`src/rtl/data_cache.sv`:
```
// data_cache: direct-mapped, write-back, write-allocate L1 data cache for the MEM stage.
// Latency: hits complete in 0 cycles (combinational read, store on the same edge);
//          misses stall for WORDS*(L+1)+1 cycles, doubled refill time if a dirty victim is written back.
// Backpressure: raises miss to stall the core; each memory word waits for a one-cycle mem_ack.
//
// Ports:
//   clk, rst_n           clock, asynchronous active-low reset
//   rd_req, wr_req[3:0]  load request / store byte enables (any bit set = store)
//   addr, wr_data        byte address and lane-aligned store data
//   rd_data, miss        load result and stall request
//   mem_*                word-serial main-memory read/write port
//   hit_count/miss_count performance counters (wrap modulo 2^32)
module data_cache #(
  parameter int LINE_ADDR_LEN = 3,
  parameter int SET_ADDR_LEN  = 2
) (
  input  logic        clk,
  input  logic        rst_n,
  input  logic        rd_req,
  input  logic [3:0]  wr_req,
  input  logic [31:0] addr,
  input  logic [31:0] wr_data,
  output logic [31:0] rd_data,
  output logic        miss,
  output logic        mem_rd_req,
  output logic        mem_wr_req,
  output logic [31:0] mem_addr,
  output logic [31:0] mem_wdata,
  input  logic [31:0] mem_rdata,
  input  logic        mem_ack,
  output logic [31:0] hit_count,
  output logic [31:0] miss_count
);

  localparam int TAG_LEN = 30 - LINE_ADDR_LEN - SET_ADDR_LEN;
  localparam int WORDS   = 1 << LINE_ADDR_LEN;
  localparam int SETS    = 1 << SET_ADDR_LEN;

  typedef enum logic [1:0] {
    S_IDLE   = 2'd0,
    S_WB     = 2'd1,
    S_REFILL = 2'd2
  } state_t;

  state_t r_state;
  state_t w_state_nxt;

  // Line storage: control bits are reset, tags and data are don't-care after reset.
  logic [SETS-1:0]    r_valid;
  logic [SETS-1:0]    r_dirty;
  logic [TAG_LEN-1:0] r_tag  [SETS];
  logic [31:0]        r_data [SETS][WORDS];

  // Pending miss: only these are used while WB/REFILL runs.
  logic [TAG_LEN-1:0]       r_pend_tag;
  logic [SET_ADDR_LEN-1:0]  r_pend_set;
  logic [LINE_ADDR_LEN-1:0] r_word_cnt;

  logic [31:0] r_hit_count;
  logic [31:0] r_miss_count;

  // Address decode of the live request.
  logic [LINE_ADDR_LEN-1:0] w_word;
  logic [SET_ADDR_LEN-1:0]  w_set;
  logic [TAG_LEN-1:0]       w_tag;
  logic [1:0]               w_unused_addr_lsb;

  assign w_word            = addr[2 +: LINE_ADDR_LEN];
  assign w_set             = addr[2 + LINE_ADDR_LEN +: SET_ADDR_LEN];
  assign w_tag             = addr[31 -: TAG_LEN];
  assign w_unused_addr_lsb = addr[1:0];

  logic w_req;
  logic w_store;
  logic w_idle;
  logic w_hit;
  logic w_complete;
  logic w_start_miss;
  logic w_last;
  logic w_wb_ack;
  logic w_refill_ack;

  assign w_req        = rd_req | (|wr_req);
  assign w_store      = |wr_req;
  assign w_idle       = (r_state == S_IDLE);
  assign w_hit        = r_valid[w_set] && (r_tag[w_set] == w_tag);
  assign w_complete   = w_idle && w_req && w_hit;
  assign w_start_miss = w_idle && w_req && !w_hit;
  assign w_last       = (r_word_cnt == LINE_ADDR_LEN'(WORDS - 1));
  assign w_wb_ack     = (r_state == S_WB) && mem_ack;
  assign w_refill_ack = (r_state == S_REFILL) && mem_ack;

  // Stall covers the whole miss sequence and drops in the IDLE cycle where the held request hits.
  assign miss = w_req && (!w_idle || !w_hit);

  // On a combined load+store the pre-store word is returned, since the store lands at the edge.
  assign rd_data = (w_idle && rd_req && w_hit) ? r_data[w_set][w_word] : 32'd0;

  assign hit_count  = r_hit_count;
  assign miss_count = r_miss_count;

  // Next-state and memory-port outputs.
  always_comb begin
    w_state_nxt = r_state;
    mem_rd_req  = 1'b0;
    mem_wr_req  = 1'b0;
    mem_addr    = 32'd0;
    mem_wdata   = 32'd0;
    case (r_state)
      S_IDLE: begin
        if (w_start_miss) begin
          if (r_valid[w_set] && r_dirty[w_set]) begin
            w_state_nxt = S_WB;
          end else begin
            w_state_nxt = S_REFILL;
          end
        end
      end
      S_WB: begin
        // Victim address is rebuilt from the tag still resident in the set.
        mem_wr_req = 1'b1;
        mem_addr   = {r_tag[r_pend_set], r_pend_set, r_word_cnt, 2'b00};
        mem_wdata  = r_data[r_pend_set][r_word_cnt];
        if (mem_ack && w_last) begin
          w_state_nxt = S_REFILL;
        end
      end
      S_REFILL: begin
        mem_rd_req = 1'b1;
        mem_addr   = {r_pend_tag, r_pend_set, r_word_cnt, 2'b00};
        if (mem_ack && w_last) begin
          w_state_nxt = S_IDLE;
        end
      end
      default: begin
        w_state_nxt = S_IDLE;
      end
    endcase
  end

  // Control state, line status bits and counters.
  always_ff @(posedge clk or negedge rst_n) begin
    if (!rst_n) begin
      r_state      <= S_IDLE;
      r_valid      <= '0;
      r_dirty      <= '0;
      r_pend_tag   <= '0;
      r_pend_set   <= '0;
      r_word_cnt   <= '0;
      r_hit_count  <= 32'd0;
      r_miss_count <= 32'd0;
    end else begin
      r_state <= w_state_nxt;

      if (w_start_miss) begin
        r_pend_tag   <= w_tag;
        r_pend_set   <= w_set;
        r_word_cnt   <= '0;
        r_miss_count <= r_miss_count + 32'd1;
      end

      if (w_complete) begin
        r_hit_count <= r_hit_count + 32'd1;
        if (w_store) begin
          r_dirty[w_set] <= 1'b1;
        end
      end

      // Counter wraps naturally to 0 after the last word, ready for the next phase.
      if (w_wb_ack || w_refill_ack) begin
        r_word_cnt <= r_word_cnt + LINE_ADDR_LEN'(1);
      end

      if (w_wb_ack && w_last) begin
        r_dirty[r_pend_set] <= 1'b0;
      end

      if (w_refill_ack && w_last) begin
        r_valid[r_pend_set] <= 1'b1;
        r_dirty[r_pend_set] <= 1'b0;
      end
    end
  end

  // Tag and data arrays: no reset needed, validity is tracked by r_valid.
  always_ff @(posedge clk) begin
    if (w_complete && w_store) begin
      for (int b = 0; b < 4; b++) begin
        if (wr_req[b]) begin
          r_data[w_set][w_word][8*b +: 8] <= wr_data[8*b +: 8];
        end
      end
    end
    if (w_refill_ack) begin
      r_data[r_pend_set][r_word_cnt] <= mem_rdata;
    end
    if (w_refill_ack && w_last) begin
      r_tag[r_pend_set] <= r_pend_tag;
    end
  end

endmodule

```
`config.mk`:
```
export PLATFORM = asap7
export DESIGN_NAME = data_cache
export DESIGN_NICKNAME = d
export VERILOG_FILES = /design/src/rtl/data_cache.sv
export SDC_FILE = /design/constraint.sdc
export NUM_CORES = 2
export LEC_CHECK = 0
export ABC_AREA = 0
export BUFFER_PORTS_ARGS = -buffer_cell BUFx2_ASAP7_75t_R
export CAP_MARGIN = 20
export CORE_MARGIN = 1.5
export CORE_UTILIZATION = 55
export CORNER = BC
export CTS_BUF_LIST = BUFx4_ASAP7_75t_R
export CTS_CLUSTER_DIAMETER = 8
export DETAILED_ROUTE_END_ITERATION = 7
export MAX_ROUTING_LAYER = M5
export PLACE_DENSITY = 0.77
export SLEW_MARGIN = 20
export SYNTH_ARGS = -nofsm -noshare
export SYNTH_HDL_FRONTEND = slang
export SYNTH_SLANG_ARGS = --single-unit
```
`constraint.sdc`:
```
# times in ps, capacitances in fF
create_clock -name clk -period 320 [get_ports clk]
set_clock_uncertainty 15 [all_clocks]
set_input_delay 32 -clock clk [delete_from_list [all_inputs] [get_ports clk]]
set_output_delay 32 -clock clk [all_outputs]
set_load 2 [all_outputs]
```
==> metrics.md <==
| Metric | Value |
|---|---|
| Clock buffer count from CTS | 212 |
| CTS tree | done |
| Compound-Gate Fraction of Synth Area | 0.358 |
| Layout Utilization | 0.645 |
| Warning count from the yosys run | 1 |
| Post-Layout Cell Count | 10883 |
| H-tree Lvls | 4 |
| DIE AREA | 2280 um^2 |
| Status | finished with violations |
| Area growth, synth to finish | 16.6% |
| Crit path to | rd_data[7] |
| M2 Wirelength | 10300 um |
| M3 WL | 17200 um |
| Top Ports | 267 |
| Setup violators final | 1215 |
| Most frequent cells in the layout | AOI21x1 (1149), DFFHQNx1 (1124), NAND2x1 (1120) |
| # fillers | 9146 |
| Setup CP Type | reg -> out |
| Die Y | 47.8 um |
| P per Cell Area | 28000 nW/um^2 |
| Minimum clock period | 442 ps |
| Critical Path Source | r_tag[3][18] |
| #FFs+latches synth | 1228 |
| Highest routed layer | M5 |
| Crit path max fanout | 12 |
| Part of the cycle the worst path needs | 1.38 |
| Routed WL | 35100 um |
| Max Fclk | 2260 MHz |
| Crit start category | flip-flop |
| Hpwl dp | 22600 um |
| Max Cap Violations | 0 |
| Final Max Slew Viols | 0 |
| Mapped Cells | 9066 |
| Register area share after synthesis | 0.333 |
| Clk root buf | BUFx4 |
| Site Rows | 165 |
| Xor and xnor fraction of the mapped netlist area | 0.0107 |
| Worst path arrival time | 395 ps |
| Setup TNS | -33918 ps |
| Worst hold path type | in -> reg |
| Distinct cells, synth | 47 |
| Worst r2r path cells | 13 |
| Chip width | 47.8 um |
| Worst Setup End Kind | output port |
| Static Leak | 893 nW |
| Final-report hold violation count | 0 |
| Insertion delay to the later sink of the worst-skew pair | 106 ps |
| Pin count of the biggest net entering global routing | 85 |
| Final net count | 10407 |
| CTS Sinks | 1228 |
| Detailed Routing Iterations Pass 1 | 6 |
| Min-delay src | wr_data[29] |
| Worst path required time | 273 ps |
| Post-synthesis adder-cell area fraction | 0 |
| Min setup slack post-route | -122 ps |
| Reg clk slew, reported paths | 15 ps |
| Final GP Congestion | 0.697 |
| Via density | 8.82 |
| Total GRT Usage | 0.226 |
| Simple-gate share of the synthesized area | 0.201 |
| Initial core utilization | 0.553 |
| RSZ-0062 raised after global routing | true |
| Post-synthesis cell area | 1100 um^2 |
| Flop2flop setup slack | -42 ps |
| Largest family of logic cells by synthesized area | compound AO/OA/AOI/OAI gates |
| Fraction of layout cells with a size suffix above 1 | 0.449 |
| M4 WL | 6420 um |
| Min Hold Slack | 9.46 ps |
| Vias in the first global route | 82464 |
| Peak supply drop | 8780 uV |
| Antenna cells | 0 |
| Port bufs | 262 |
| Post-place setup slack | -49.4 ps |
| Most common cell after layout, fill and taps aside | AOI21x1 |
| Clock buffer depth | 3 |
| Drc violations | 0 |
| Synth Flop Type | DFFHQNx1 |
| DRT iter0 DRCs | 2593 |
| Failing checks | setup timing |
| Slew margin rel. | 0.452 |
| R2r startpoint | r_tag[3][18] |
| Reg2Reg Capture Point | r_data[2][203] |
| Core Area | 1990 um^2 |
| Gr ovfl total | 0 |
| First-pass GRT wire length | 49400 um |
| Wire per inst | 3.22 um |
| Antenna Violating Nets Remaining | 0 |
| Mean post-synth cell area | 0.122 um^2 |
| Via count | 96030 |
| FFs w/ async S/R, synth | 0.0847 |
| Actual slew at the worst max-slew pin | 175 ps |
| DP Cell Count | 9872 |
-- power breakdown --
group | internal [mW] | switching [mW]
Combinational | 9.86 | 8.84
Sequential | 10.2 | 2.50
Clock | 2.35 | 2.32
-- area by class of cell --
cell class,count,area [um^2],area share
Clock buffer,311,31.7,0.0247
Sequential cell,1228,367,0.285
Multi-Input combinational cell,6044,635,0.493
Clock inverter,70,4.13,0.00321
Tap cell,413,12.0,0.00936
Inverter,932,41.1,0.0319
Timing Repair Buffer,1779,192,0.149
Tie cell,106,4.64,0.00360
-- Yosys cell counts, types with 4 or more instances --
| master | count | area share |
|---|---|---|
| XNOR2x2 | 57 | 0.0083 |
| OAI21x1 | 15 | 0.0016 |
| OR5x1 | 15 | 0.0016 |
| AO31x2 | 16 | 0.0034 |
| DFFHQNx1 | 1124 | 0.30 |
| NAND2x2 | 24 | 0.0032 |
| OR4x1 | 135 | 0.012 |
| NOR3x1 | 14 | 0.0020 |
| AND5x1 | 4 | 0.00042 |
| OR3x1 | 188 | 0.015 |
| BUFx3 | 60 | 0.0048 |
| NAND3x1 | 6 | 0.00087 |
| OA31x2 | 16 | 0.0032 |
| OA22x2 | 4 | 0.00053 |
| OR2x2 | 14 | 0.0011 |
| NAND2x1 | 1150 | 0.091 |
| NOR2x1 | 127 | 0.010 |
| AND3x1 | 593 | 0.047 |
| AOI21x1 | 1149 | 0.12 |
| BUFx6f | 25 | 0.0033 |
| BUFx2 | 773 | 0.051 |
| OA21x2 | 1048 | 0.097 |
| INVx1 | 931 | 0.037 |
| AO21x1 | 105 | 0.0083 |
| OA211x2 | 1072 | 0.11 |
| AND4x1 | 9 | 0.00083 |
| XOR2x2 | 12 | 0.0017 |
| AOI22x1 | 26 | 0.0034 |
| AND2x2 | 191 | 0.015 |
| AO211x2 | 5 | 0.0011 |
| OAI22x1 | 28 | 0.0037 |
| DFFASRHQNx1 | 104 | 0.036 |
-- worst max-delay path, stage by stage (launching register included) --
cell and delay, ps:
DFFHQNx1 43, AND2x2 16, AO21x1 14, XNOR2x2 26
OR3x1 23, BUFx3 15, AOI221x1 11, AND4x1 29
AND4x2 30, AND2x4 20, BUFx12f 16, OA21x2 20
BUFx3 13
-- flip-flops by register name (all words and copies together), names as in the netlist --
signal      flops
miss_count     32
r_tag         100
hit_count      32
r_dirty         4
r_valid         4
r_data       1024
r_word_cnt      3
r_state         2
r_pend_tag     25
r_pend_set      2
-- metrics by stage --
stage / power, mW / area, um^2
after floorplan: 26.2 / 1110
after global placement: 28.9 / 1170
after detailed placement: 29.2 / 1170
after CTS: 35.1 / 1270
after global routing: 36.8 / 1290
final: 36.1 / 1290
-- logic make-up after synthesis --
logic type      count (synthesis)
simple gates                 2471
other cells                     2
buf+inv                      1797
compound gates               3495
xor+xnor                       73
flops                        1228
-- layer usage --
layer | track usage | up-vias
M1 | - | 33766
M2 | 0.396 | 51613
M3 | 0.363 | 9738
M4 | 0.0498 | 913
M5 | 0.0339 | 0
M6 | - | 0
M7 | - | -
-- timing repair --
action | CTS | global route
endpoints found under the setup margin | 1130 | 1216
hold buffers | 396 | 14
gates cloned | 66 | 44
setup buffers | 61 | 72
resized for setup | 418 | 216
pin swaps | 112 | 139
endpoints found under the hold margin | 1186 | 82
-- how the worst min path moves through the flow --
stage                           endpoint  cells past startpoint  slack [ps]
after floorplan             hit_count[0]                      0         0.1
after global placement     r_data[1][99]                      1          21
after detailed placement  r_data[1][104]                      1          21
after CTS                 r_pend_tag[19]                      9         0.2
after global routing      r_data[1][122]                      9         0.6
final                      r_data[0][29]                      8           9
No activity file was read; power rests on OpenSTA's default activity.
